--- config.mk ---
export PLATFORM = asap7
export DESIGN_NAME = onehot_enc16_ser
export DESIGN_NICKNAME = d
export VERILOG_FILES = /design/src/rtl/onehot_enc_pkg.sv /design/src/rtl/pri_enc16.sv /design/src/rtl/onehot_enc16_ser.sv
export SDC_FILE = /design/constraint.sdc
export NUM_CORES = 1
export LEC_CHECK = 0
export ABC_AREA = 1
export CAP_MARGIN = 20
export CORE_UTILIZATION = 30
export CORNER = TC
export CTS_CLUSTER_SIZE = 10
export DETAILED_ROUTE_END_ITERATION = 10
export DONT_BUFFER_PORTS = 1
export SLEW_MARGIN = 20
export SYNTH_ARGS = -nofsm -noshare
export SYNTH_HDL_FRONTEND = slang
export SYNTH_SLANG_ARGS = --single-unit
--- constraint.sdc ---
# times in ps, capacitances in fF
create_clock -name clk -period 623 [get_ports clk]
set_clock_uncertainty 5 [all_clocks]
set_input_delay 31.15 -clock clk [delete_from_list [all_inputs] [get_ports clk]]
set_output_delay 31.15 -clock clk [all_outputs]
set_load 2 [all_outputs]
--- src/rtl/onehot_enc_pkg.sv ---
// ----------------------------------------------------------------------------
// onehot_enc_pkg
// Shared definitions for the 16-bit select-vector serializer:
//   VEC_W / IDX_W   vector and index widths
//   state_t         serializer FSM states
//   popcnt_is_one() true when exactly one bit of a vector is set
// ----------------------------------------------------------------------------
package onehot_enc_pkg;

    localparam int VEC_W = 16;
    localparam int IDX_W = 4;

    typedef enum logic [0:0] {
        IDLE = 1'b0,
        BUSY = 1'b1
    } state_t;

    // v & (v-1) clears the lowest set bit; zero afterwards means at most one bit was set
    function automatic logic popcnt_is_one(input logic [15:0] v);
        return (v != 16'd0) && ((v & (v - 16'd1)) == 16'd0);
    endfunction

endpackage

--- src/rtl/pri_enc16.sv ---
// ----------------------------------------------------------------------------
// pri_enc16
// Combinational 16-to-4 priority encoder.
// Default build: returns the index of the lowest set bit.
// With ONEHOT_ENC_MSB_FIRST_EN defined: returns the index of the highest set bit.
// Ports:
//   vec  in  16  vector to encode
//   idx  out 4   index of the winning set bit (0 when vec is zero)
//   any  out 1   at least one bit of vec is set
// ----------------------------------------------------------------------------
module pri_enc16
    import onehot_enc_pkg::*;
(
    input  logic [15:0] vec,
    output logic [3:0]  idx,
    output logic        any
);

    // Priority scan: the last matching bit in loop order wins
    always_comb begin
        idx = 4'd0;
        any = |vec;
`ifdef ONEHOT_ENC_MSB_FIRST_EN
        for (int i = 0; i < 16; i++) begin
            if (vec[i]) begin
                idx = 4'(i);
            end else begin
                idx = idx;
            end
        end
`else
        for (int i = 15; i >= 0; i--) begin
            if (vec[i]) begin
                idx = 4'(i);
            end else begin
                idx = idx;
            end
        end
`endif
    end

endmodule

--- src/rtl/onehot_enc16_ser.sv ---
// ----------------------------------------------------------------------------
// onehot_enc16_ser
// Accepts a 16-bit one-hot/multi-hot select vector per input handshake and
// emits the index of each set bit, one per output handshake.
// Scan order: lowest set bit first by default; highest set bit first when
// the macro ONEHOT_ENC_MSB_FIRST_EN is defined.
// Ports:
//   clk        in   1   rising-edge clock
//   rst        in   1   synchronous active-high reset
//   in_valid   in   1   in_vec is presented
//   in_ready   out  1   block can accept a vector (IDLE)
//   in_vec     in   16  select vector, bit i -> index i
//   out_valid  out  1   out_idx is valid (BUSY)
//   out_ready  in   1   consumer accepts out_idx
//   out_idx    out  4   index of the current set bit
//   out_last   out  1   current index is the final set bit of the vector
//   out_seq    out  4   beat number within the vector
//   zero_drop  out  1   one-cycle pulse after an all-zero vector is discarded
// ----------------------------------------------------------------------------
module onehot_enc16_ser #(
    parameter int VEC_W = 16,
    parameter int IDX_W = 4
) (
    input  logic             clk,
    input  logic             rst,
    input  logic             in_valid,
    output logic             in_ready,
    input  logic [VEC_W-1:0] in_vec,
    output logic             out_valid,
    input  logic             out_ready,
    output logic [IDX_W-1:0] out_idx,
    output logic             out_last,
    output logic [IDX_W-1:0] out_seq,
    output logic             zero_drop
);

    import onehot_enc_pkg::*;

    state_t           state_r;
    logic [15:0]      pending_r;
    logic [3:0]       seq_r;
    logic             zero_drop_r;
    logic [3:0]       enc_idx_s;
    logic             enc_any_s;
    logic             busy_s;
    logic             last_s;

    pri_enc16 u_pri_enc16 (
        .vec (pending_r),
        .idx (enc_idx_s),
        .any (enc_any_s)
    );

    // Decode of registered state only; no input reaches an output combinationally
    always_comb begin
        busy_s = (state_r == BUSY);
        last_s = busy_s && popcnt_is_one(pending_r);
    end

    assign in_ready  = !busy_s;
    assign out_valid = busy_s;
    assign out_idx   = busy_s ? enc_idx_s : 4'd0;
    assign out_last  = last_s;
    assign out_seq   = busy_s ? seq_r : 4'd0;
    assign zero_drop = zero_drop_r;

    // Serializer FSM: vector capture, per-beat bit clearing and beat counting
    always_ff @(posedge clk) begin
        if (rst) begin
            state_r     <= IDLE;
            pending_r   <= 16'd0;
            seq_r       <= 4'd0;
            zero_drop_r <= 1'b0;
        end else begin
            case (state_r)
                IDLE: begin
                    zero_drop_r <= in_valid && (in_vec == 16'd0);
                    if (in_valid && (in_vec != 16'd0)) begin
                        pending_r <= in_vec;
                        seq_r     <= 4'd0;
                        state_r   <= BUSY;
                    end else begin
                        state_r   <= IDLE;
                    end
                end
                BUSY: begin
                    zero_drop_r <= 1'b0;
                    if (out_ready && enc_any_s) begin
                        pending_r <= pending_r & ~(16'd1 << enc_idx_s);
                        if (last_s) begin
                            seq_r   <= 4'd0;
                            state_r <= IDLE;
                        end else begin
                            // 4-bit counter wraps naturally after 15
                            seq_r   <= seq_r + 4'd1;
                        end
                    end else begin
                        state_r <= BUSY;
                    end
                end
                default: begin
                    state_r     <= IDLE;
                    pending_r   <= 16'd0;
                    seq_r       <= 4'd0;
                    zero_drop_r <= 1'b0;
                end
            endcase
        end
    end

endmodule

After elaboration in Yosys (flattened, before gate mapping)
Cells that the tools add are included.
{ "totals": {"regBits": 22, "out_inout_bits": 12, "word_cells": 55} }
{ "op_classes": {"addsub": 2, "n_eq_ne": 2, "n_shift": 1, "muxes": 30, "bitwise_logic": 4, "n_reduce_logical": 12} }
{ "ops": {"columns": ["cell", "count"], "rows": [
  ["$mux W4", 21],
  ["$and A16 B16 Y16", 2],
  ["$logic_not A16 Y1", 2],
  ["$mux W16", 2],
  ["$pmux W16 S2", 1],
  ["$reduce_bool A16 Y1", 2],
  ["$not A16 Y16", 1],
  ["$reduce_or A16 Y1", 1],
  ["$shl A1 B4 Y16 const A", 1],
  ["$sub A16 B1 Y16 const B", 1],
  ["$pmux W4 S2", 1],
  ["$logic_and A1 B1 Y1", 5],
  ["$add A4 B1 Y4 const B", 1],
  ["$pmux W1 S2", 2],
  ["$mux W1", 3],
  ["$ne A2 B1 Y1 const B", 1],
  ["$ne A2 B2 Y1 const B", 1],
  ["$reduce_and A2 Y1", 1],
  ["$logic_not A1 Y1", 1],
  ["$not A1 Y1", 1]
]} }

Longest topological paths before layout
Gate-level depths: netlist of the first run.
{ "depth": {"depth_word": 21, "ltp_mapped": 10, "mapped_depth_nobuf": 9} }

Modules after synthesis
A second synthesis of the first run with hierarchy kept.
{ "unflattened": {"hier_cells": 267, "hier_area_um2": 28.825} }
{ "modules_own_cells": {"columns": ["module", "n_inst", "cells_per_inst", "area_each_um2"], "rows": [
  ["onehot_enc16_ser", 1, 227, 25.355],
  ["pri_enc16", 1, 40, 3.470]
]} }

Least setup slack after synthesis of the first run
Ideal clock, no wire load.
{ "synth_timing": {"kind": "register -> register", "start": "register pending_r[2]", "end": "register pending_r[2]", "setup_time_ps": 20.7, "t_arrival_ps": 275.2, "required_ps": 597.3, "path_slack_ps": 322.1, "stages_incl_launch_ff": 10, "n_path_buf": 1, "synth_period_minus_slack_ps": 300.9, "path_cell_list": "DFFHQNx1 > NAND2x1 > NOR2x2 > NAND2x2 > OAI21x1 > NAND2x2 > INVx4 > BUFx6f > AO21x1 > AOI21x1"} }
{ "synth_via": {"elab_chain_len": 8, "word_cells_on_any_way": 12, "classes_between": "eq/ne: 1; shift: 1; mux: 5; bitwise: 2; reduce/logical: 3"} }
{ "synth_rtl": {"columns": ["item", "line", "rtl"], "rows": [
  ["start: declaration", "onehot_enc16_ser.sv:40", "logic [15:0] pending_r;"],
  ["start signal: assignment", "onehot_enc16_ser.sv:79", "pending_r <= in_vec;"],
  ["start signal: assignment", "onehot_enc16_ser.sv:89", "pending_r <= pending_r & ~(16'd1 << enc_idx_s);"],
  ["$mux W4 (3 in a row)", "pri_enc16.sv:33", "if (vec[i]) begin"],
  ["$shl A1 B4 Y16", "onehot_enc16_ser.sv:89", null],
  ["$not A16 Y16", "onehot_enc16_ser.sv:89", null],
  ["$and A16 B16 Y16", "onehot_enc16_ser.sv:89", null],
  ["$mux W16", "onehot_enc16_ser.sv:88", "if (out_ready && enc_any_s) begin"],
  ["$pmux W16 S2", "onehot_enc16_ser.sv:75", "case (state_r)"]
]} }
Parallel ways exist; a longest one is shown, timed or not. The select of a mux whose other input is x is not followed.
A chain may end at the register's enable or synchronous reset.

Worst setup path in the final report of the first run
{ "layout_timing": {"start": "register state_r, in the netlist out_valid", "end": "register pending_r[9]"} }
{ "layout_via": {"elab_chain_len": 3, "word_cells_on_any_way": 5, "classes_between": "eq/ne: 2; mux: 1; bitwise: 1; reduce/logical: 1"} }
{ "layout_rtl": {"columns": ["item", "line", "rtl"], "rows": [
  ["start: declaration", "onehot_enc16_ser.sv:39", "state_t state_r;"],
  ["start signal: assignment", "onehot_enc16_ser.sv:70", "state_r <= IDLE;"],
  ["start signal: assignment", "onehot_enc16_ser.sv:81", "state_r <= BUSY;"],
  ["start signal: assignment", "onehot_enc16_ser.sv:83", "state_r <= IDLE;"],
  ["$not A1 Y1", null, null],
  ["$ne A2 B2 Y1 (no source line)", null, null],
  ["$reduce_and A2 Y1 (no source line)", null, null]
]} }
Parallel ways exist; a longest one is shown, timed or not.

==> results of run 1 <==
[worst max-delay path by stage]
stage,endpoint,slack (ps)
3_3_place_gp,pending_r[15]$_SDFFE_PP0P_,253
3_5_place_dp,pending_r[15]$_SDFFE_PP0P_,250
6_report,pending_r[9]$_SDFFE_PP0P_,242
4_1_cts,pending_r[15]$_SDFFE_PP0P_,243
5_1_grt,pending_r[9]$_SDFFE_PP0P_,223
2_1_floorplan,pending_r[2]$_SDFFE_PP0P_,322
[registers in the layout, summed over array words and instances, names as in the netlist]
signal	cells
out_valid	1
pending_r	16
zero_drop	1
seq_r	4
[per-layer routing]
layer  track usage, %  part of all wire [%]
M2               12.9                    41
M3               10.5                    46
M4               1.83                    11
M5               1.03                   2.4
M6                  0                     0
M7                  0                     0
[worst max-delay path, delay by kind of cell (launching register included)]
kind,cells,cell delay [ps]
AO/OA/AOI/OAI,3,66
flip-flops,1,60
buffers and inverters,2,125
AND/OR/NAND/NOR,2,105
[cells by family after synthesis]
group,after synthesis,share of synthesized area [%]
simple gates,92,34.2
flops,22,24.7
buf+inv,38,9.42
compound gates,78,31.7
[final cells by class]
| type | count | area, µm² | area share (%) |
|---|---|---|---|
| clock buffers | 4 | 0.335 | 1.19 |
| inverters | 26 | 1.18 | 4.18 |
| multi-input cells | 170 | 17.1 | 60.7 |
| flip-flops and latches | 22 | 6.42 | 22.7 |
| well taps | 68 | 1.98 | 7.02 |
| repair buffers | 16 | 1.18 | 4.18 |
[through the flow]
stage	total power [mW]	hold WS (ps)	instance area [µm²]	util (%)	setup slack [ps]
5_1_grt	0.139	1.84	28.2	33.3	223
3_3_place_gp	0.112	22.5	26.8	31.6	253
6_report	0.134	1.80	28.2	33.3	242
3_5_place_dp	0.112	22.7	26.8	31.6	250
4_1_cts	0.134	1.61	28.2	33.3	243
2_1_floorplan	0.110	32.9	26.0	-	322
[synthesized netlist by cell type (all sizes together)]
master / number
AOI21: 24
OA211: 4
DFFHQN: 22
NOR2: 34
AND4: 1
OR3: 1
INV: 26
NAND3: 4
NAND2: 32
OA21: 11
BUF: 12
AOI22: 2
NOR3: 2
AND2: 15
AO21: 26
OAI21: 11
AND3: 3
[repair_timing]
action | 4_1_cts | 5_1_grt
setup endpoints to repair | 0 | 0
hold buffers | 15 | 0
hold endpoints to repair | 14 | 0
setup buffers | 0 | 0
[where the power goes]
| group | total (mW) | internal, mW | switching [mW] |
|---|---|---|---|
| clock | 0.0211 | 0.00792 | 0.0131 |
| sequential | 0.0531 | 0.0473 | 0.00580 |
| combinational | 0.0594 | 0.0227 | 0.0367 |
==> impl_results.md, run 1 <==
- Outcome: completed
- Worst hold stages: 2
- Setup Viol. Count Final: 0
- Post-synthesis sequential area ratio: between 20% and 30%
- GRT Overall Usage: under 10%
- Cells along the critical path: INVx1, AND2x2, OAI21x1, NAND2x2, INVx4, AO21x1, AOI21x1
- Slew Limit Headroom: a little over two fifths
- Reg2Reg Setup Slack: roughly 240 ps
- Cell area after synthesis: approximately 26 µm²
- Type of origin of the critical path: flop
- Antenna-violating nets left: 0
- Max Slew Vio Count: 0
- Area growth from synthesis to layout: 8.58%
- Final Hold Vio Count: 0
- Hold crit path type: in2reg
- Worst vdd ir: between 1 and 1.5 mV
- Hold path start: rst
- Reg2reg start: out_valid$_SDFF_PP0_
- Worst path max stage delay: around 85 ps
- Routed WL per cell: ~1.7 µm
- Die Span Y: approximately 11 µm
- Clk root buf: BUFx2
- Grt ovf: 0
- Most frequent cells in the layout: NOR2x1, NAND2x1, AO21x1
- Largest cells by area after synthesis: DFFHQNx1, AOI21x1, NOR2x1, NAND2x1, AO21x1
- Routed length on M4: ~56 µm
- Tcrit/Tclk final: 61.2%
- Initial core utilization: 30.7%
- Core footprint: 84.8 µm²
- Num CTS Buffers: 3
- 1st-iter DRT viols: 24
- Synthesized instance count: 230
- Worst-path clk slew: 39 ps
- Reg2Reg Depth: 7
- Largest net degree at the start of global routing: 23
- PwrDens: about 4700 nW/µm²
- First-pass iteration count of the detailed router: 3
- Worst-margin pin slew: around 180 ps
- CTS sink cnt: 22
- Slowest cell on the critical path: INVx1
- Synth top area share: approximately a quarter
- Yosys Warn Count: 1
- PortBufs: 0
- CP arrival: a little over 400 ps
- Critical path type: reg2reg
- Final cell count without fillers: 306
- Syn Nets: 250
- Clk buf depth: 2
- Fillers: 426
- CP max FO: 20
- Worst-Skew Late Latency: ~48 ps
- Final wirelength: approximately 530 µm
- WL M3: around 240 µm
- # rows: 34
- Die Area: roughly 130 µm²
- CTS tree: done
- DIE WIDTH: ~11 µm
- Final Critical Period: between 300 and 400 ps
- Max Fclk: 2.62 GHz
- Vias in the first global route: 1,803
- Synthesized flop and latch total: 22
- Avg Cell Area, Syn: roughly 0.11 µm²
- M2 WL: between 200 and 250 µm
- Post-CTS Resized: 0
- Fin nets: approximately 260
- Cell variety after synth: 23
- I/O Pins: 32
- Max-capacitance violation count: 0
- Antenna cells: 0
- Setup tns final: 0 ps
- WHS Endpoint: pending_r[13]$_SDFFE_PP0P_
- FF-to-FF End: pending_r[9]$_SDFFE_PP0P_
- H-tree depth: 1
- Commonest non-fill, non-tap cell in the layout: NOR2x1
- Area leader, netlist: DFFHQNx1
- Drt drc: 0
- GPL Wtd Cong: 0.545
- Vias: about 1,900
- Worst setup path startpoint: out_valid$_SDFF_PP0_
- Post-DP HPWL: around 420 µm
- Pleak: 20.7 nW
- Fraction of layout cells with a size suffix above 1: around a quarter
- Cells after DPL: 287
- First-pass GRT wire length: roughly 870 µm
- Via-to-Cell Ratio: 6.09
- RSZ-0062 raised after global routing: no
- CP Capture Type: flop
- CP required: between 600 and 700 ps
(Power assumes the default switching activity.)
==> inputs of run 2 (changes only) <==
ABC_AREA = 0   (was 1)
clock period = 310 ps   (was 623 ps; I/O delays follow)
==> impl_results.md, run 2 <==
- PortBufs: 0
- CP Capture Type: primary output
- Comb pwr share: 44.6%
- Setup Viol. Count Final: 6
- FF-to-FF End: out_valid$_SDFF_PP0_
- Final Critical Period: approximately 340 ps
- Ys async rst share: 0%
- Top post-synthesis cells by count: NAND2x1, DFFHQNx1, OA21x2, AO21x1, NOR2x1
- Area growth from synthesis to layout: 32.6%
- Utilization after layout: between 40% and 50%
- Yosys Warn Count: 1
- DIE WIDTH: 10.6 µm
- Top-count cell post-synth: NAND2x1
- Fin nets: between 200 and 300
- Max-capacitance violation count: 0
- RSZ-0062 raised after global routing: yes
- Via-to-Cell Ratio: 6.19
- Syn Nets: 206
- Final wirelength: approximately 520 µm
- WHS Endpoint: pending_r[7]$_SDFFE_PP0P_
- Sw Ratio: between 30% and 40%
- H-tree depth: 1
- Vias: around 1,900
- Post-DP HPWL: roughly 380 µm
- Tcrit/Tclk final: 110%
- Core footprint: 71.4 µm²
- Worst hold stages: 4
- Cell Int Power: roughly 0.16 mW
- Reg2reg start: pending_r[1]$_SDFFE_PP0P_
- Hold crit path type: in2reg
- Cell area after synthesis: 22.0 µm²
- Commonest non-fill, non-tap cell in the layout: BUFx2
- Antenna-violating nets left: 0
- Worst-margin pin slew: about 110 ps
- Vias in the first global route: 1,735
- CP max FO: 7
- Outcome: complete, but fails checks
- GRT Overall Usage: about 5.7%
- Worst-Skew Late Latency: about 50 ps
- Slew Limit Headroom: roughly 66%
- GPL Wtd Cong: between 0.5 and 0.6
- Die Area: 112 µm²
- Cells after DPL: around 260
- Clk buf depth: 2
- Worst setup path startpoint: pending_r[1]$_SDFFE_PP0P_
- Clk root buf: BUFx2
- Top_reg_cell synth: DFFHQNx1
- First-pass GRT wire length: 812 µm
- Sw Pwr: around 0.084 mW
- Final worst setup slack: -29.8 ps
- Reg2Reg Depth: 9
- Largest net degree at the start of global routing: 21
- Most frequent cells in the layout: BUFx2, BUFx3, NAND2x1, DFFHQNx1, OA21x2
- Synth top area share: between 20 and 30%
- Clock power frac: ~17%
- Setup tns final: -83.6 ps
- Post-synthesis sequential area ratio: 29.1%
- Failing checks: setup timing
- Max reg flops: 16
- # rows: 31
- Final cell count without fillers: about 310
- Die Span Y: about 11 µm
- Biggest regs: pending_r x16, seq_r x4
- First-pass iteration count of the detailed router: 2
- CP required: approximately 290 ps
- Synthesized flop and latch total: 22
- Largest cells by area after synthesis: DFFHQNx1, OA21x2, NAND2x1, AO21x1, NOR2x1
- Hold path start: in_vec[7]
- Type of origin of the critical path: flop
- CTS sink cnt: 22
- Num CTS Buffers: 3
- Grt ovf: 0
- Drt drc: 0
- Synthesized instance count: about 190
- Worst slack, placed: slightly above 10 ps
- Pleak: ~26 nW
- Biggest register: pending_r
- Avg Cell Area, Syn: approximately 0.12 µm²
- Cell variety after synth: 25
- Initial core utilization: 30.8%
- PwrDens: 8540 nW/µm²
- CP arrival: 319 ps
- Critical path type: reg2out
- Reg power frac: ~38%
- Fraction of layout cells with a size suffix above 1: about 50%
- Reg2Reg Setup Slack: -11 ps
- I/O Pins: 32
- Routed WL per cell: roughly 1.7 µm
- Max Fclk: about 3 GHz
- 1st-iter DRT viols: 17
- Max Slew Vio Count: 0
- CTS tree: done
- Area leader, netlist: DFFHQNx1
- Worst-path clk slew: just over 40 ps
- Antenna cells: 0
- Final Hold Vio Count: 0
- Worst vdd ir: 2.13 mV
-- run 2: cell types whose count changed after synthesis, sizes merged, moves of 9 or more --
| cell | previous run | this run |
|---|---|---|
| NAND2 | 32 | 23 |
| AOI21 | 24 | 7 |
| AND2 | 15 | 6 |
| AO21 | 26 | 15 |
| NOR2 | 34 | 14 |
| AND3 | 3 | 12 |
| INV | 26 | 13 |
| OA21 | 11 | 20 |
-- run 2: cell type report --
class,count,area [µm²]
clock buffers,4,0.335
well taps,62,1.81
multi-input cells,138,14.1
repair buffers,74,5.98
fillers,354,42.2
inverters,13,0.598
flip-flops and latches,22,6.42
-- run 2: cells by family (layout without fill, tap and decap cells) --
family	after synthesis	in the layout	share of synthesized area (%)
xor+xnor	1	1	0.728
buf+inv	26	91	7.68
simple gates	73	73	30.2
compound gates	62	62	31.0
fa+ha+maj	2	2	1.19
flops	22	22	29.1
-- run 2: worst max path at each step --
stage,endpoint,slack (ps),cells past startpoint
6_report,out_last,-30,6
2_1_floorplan,seq_r[3]$_SDFFE_PP0P_,0.7,8
3_3_place_gp,pending_r[7]$_SDFFE_PP0P_,12,6
3_5_place_dp,pending_r[7]$_SDFFE_PP0P_,10,6
4_1_cts,out_last,-28,6
5_1_grt,out_last,-37,6
-- run 2: power by group through the flow --
stage | combinational, mW | clock, mW | sequential (mW)
floorplan | 0.0765 | 0 | 0.101
global placement | 0.0917 | 0 | 0.0988
detailed placement | 0.0915 | 0 | 0.0988
CTS | 0.107 | 0.0438 | 0.0950
global route | 0.116 | 0.0460 | 0.0952
finish | 0.111 | 0.0433 | 0.0949
-- run 2: timing repair --
| item | in CTS | in global routing |
|---|---|---|
| gates resized for setup | 3 | 3 |
| endpoints found under the setup margin | 1 | 15 |
| pin swaps | 4 | 6 |
| hold buffers | 42 | 0 |
| setup buffers | 2 | 7 |
| endpoints found under the hold margin | 22 | 0 |
-- run 2: metrics by stage --
stage	hold slack, ps	area (µm²)	power [mW]
2_1_floorplan	15.6	22.1	0.177
3_3_place_gp	6.72	24.8	0.190
3_5_place_dp	7.03	24.8	0.190
4_1_cts	0.681	28.5	0.246
5_1_grt	0.911	29.2	0.257
6_report	3.29	29.2	0.249
-- run 2: routing by layer --
metal | global-route usage (%) | routed length (µm)
M2 | 13.9 | 229
M3 | 10.7 | 225
M4 | 2.12 | 53
M5 | 1.33 | 12
M6 | 0 | 0
M7 | 0 | 0
-- run 2: worst max-delay path, stage by stage, from the launching register on --
cell and delay (ps):
DFFHQNx1 64, AND4x2 51, AND3x1 32, OR2x2 23, AND5x1 40, AND4x2 38
BUFx6f 19
==> inputs of run 3 (changes only) <==
clock period = 320 ps   (was 310 ps; I/O delays follow)
==> impl_results.md, run 3 (synthesized netlist as in run 2, its figures left out) <==
- Area growth from synthesis to layout: 31.4%
- Pleak: 25.4 nW
- Worst path max stage delay: approximately 62 ps
- Sw Pwr: 0.0813 mW
- CP Capture Type: primary output
- First-pass GRT wire length: 846 µm
- WL M3: 247 µm
- H-tree depth: 1
- Routed length on M4: 64 µm
- 1st-iter DRT viols: 36
- Worst-margin pin slew: approximately 110 ps
- Post-DP HPWL: ~380 µm
- Vias in the first global route: 1,801
- Worst-path clk slew: ~37 ps
- Worst hold stages: 4
- Most frequent cells in the layout: BUFx2, BUFx3, NAND2x1, DFFHQNx1, OA21x2
- First-pass iteration count of the detailed router: 3
- FF-to-FF End: seq_r[0]$_SDFFE_PP0P_
- Outcome: complete, but fails checks
- Num CTS Buffers: 3
- Cells along the critical path: AND4x2, AND3x1, OR2x2, AND5x1, AND4x2, BUFx6f
- Fin nets: 270
- Commonest non-fill, non-tap cell in the layout: BUFx2
- Hold crit path type: in2reg
- Final Hold Vio Count: 0
- Clk root buf: BUFx2
- Utilization after layout: 40.5%
- WHS Endpoint: out_valid$_SDFF_PP0_
- Cell Int Power: approximately 0.15 mW
- Via-to-Cell Ratio: roughly 6.5
- Reg2Reg Setup Slack: -0.03 ps
- Max-capacitance violation count: 0
- GRT Overall Usage: approximately 6%
- Slew Limit Headroom: approximately two thirds
- Reg power frac: approximately two fifths
- RSZ-0062 raised after global routing: yes
- # rows: 31
- CP arrival: ~320 ps
- Worst slack, placed: between 20 and 25 ps
- Die Area: between 100 and 150 µm²
- Biggest register: pending_r
- Setup Viol. Count Final: 2
- DIE WIDTH: approximately 11 µm
- Clock power frac: about 15%
- PwrDens: a little over 8000 nW/µm²
- Worst vdd ir: between 2 and 2.5 mV
- Max Fclk: between 2 and 3 GHz
- Comb pwr share: roughly 46%
- CP max FO: 5
- CTS tree: done
- Type of origin of the critical path: flop
- Vias: between 2,000 and 2,500
- Core footprint: around 71 µm²
- GPL Wtd Cong: 0.498
- Final Critical Period: between 300 and 400 ps
- Grt ovf: 0
- Largest net degree at the start of global routing: 21
- Final hold slack: around 4.4 ps
- Crit-path most repeated cell: AND4x2
- M2 WL: around 210 µm
- Failing checks: setup timing
- Antenna-violating nets left: 0
- Tcrit/Tclk final: 105%
- Antenna cells: 0
- Final worst setup slack: -16.9 ps
- Reg2reg start: pending_r[2]$_SDFFE_PP0P_
- CP required: 299 ps
- Setup tns final: -16.9 ps
- I/O Pins: 32
- Biggest regs: pending_r x16, seq_r x4
- CTS sink cnt: 22
- PortBufs: 0
- Max Slew Vio Count: 0
- Critical path type: reg2out
- Drt drc: 0
- Sw Ratio: between 30% and 40%
- Initial core utilization: a little under a third
- Die Span Y: 10.6 µm
- Slowest cell on the critical path: DFFHQNx1
- Max reg flops: 16
- Reg2Reg Depth: 9
- Hold path start: out_ready
- Fraction of layout cells with a size suffix above 1: slightly below 50%
- Worst-Skew Late Latency: just under 50 ps
- Clk buf depth: 2
- Final wirelength: between 500 and 600 µm
- Routed WL per cell: 1.74 µm
==> run 3: worst max-delay path by stage <==
stage	from	endpoint	slack [ps]
3_5_place_dp	pending_r[3]$_SDFFE_PP0P_	out_valid$_SDFF_PP0_	23
5_1_grt	pending_r[3]$_SDFFE_PP0P_	out_last	-23
6_report	pending_r[3]$_SDFFE_PP0P_	out_last	-17
2_1_floorplan	out_valid$_SDFF_PP0_	seq_r[0]$_SDFFE_PP0P_	2
3_3_place_gp	pending_r[3]$_SDFFE_PP0P_	seq_r[3]$_SDFFE_PP0P_	22
4_1_cts	pending_r[0]$_SDFFE_PP0P_	out_last	-13
==> run 3: timing repair <==
item | 4_1_cts | 5_1_grt
setup buffers | 5 | 6
gates resized for setup | 2 | 5
cloned | 1 | 0
endpoints found under the setup margin | 1 | 6
pin swaps | 2 | 8
endpoints found under the hold margin | 22 | 1
hold buffers | 40 | 1
==> run 3: worst max-delay path, delay by kind of cell, from the launching register on <==
family                 cells  cell delay [ps]
and+or+nand+nor            5              183
buffers and inverters      1               20
DFF                        1               62
==> run 3: routing by layer <==
| metal | up-vias | GRT usage [%] | share of wire (%) |
|---|---|---|---|
| M7 | - | 0 | 0 |
| M6 | 0 | 0 | 0 |
| M5 | 0 | 1.29 | 2.2 |
| M4 | 15 | 2.26 | 12 |
| M3 | 129 | 11.2 | 46 |
| M2 | 1070 | 14.2 | 40 |
| M1 | 787 | - | - |
==> run 3: final cells by class <==
type	instances	area (µm²)
fill	363	42.5
multi-input combinational	139	14.2
sequential	22	6.42
timing repair buffer	71	5.74
tap	62	1.81
inverter	13	0.583
clock buffer	3	0.219
==> run 3: power groups by stage <==
stage / clock network, mW / logic (mW) / registers, mW
floorplan: 0 / 0.0737 / 0.0978
global placement: 0 / 0.0876 / 0.0955
detailed placement: 0 / 0.0873 / 0.0954
CTS: 0.0358 / 0.102 / 0.0918
global route: 0.0377 / 0.113 / 0.0922
finish: 0.0350 / 0.108 / 0.0919
==> run 3: metrics by stage <==
| step | cells | cell area, µm² | power, mW |
|---|---|---|---|
| global route | 310 | 29.0 | 0.243 |
| floorplan | 186 | 22.1 | 0.172 |
| CTS | 305 | 28.3 | 0.230 |
| detailed placement | 256 | 24.6 | 0.183 |
| finish | 310 | 29.0 | 0.235 |
| global placement | 256 | 24.6 | 0.183 |
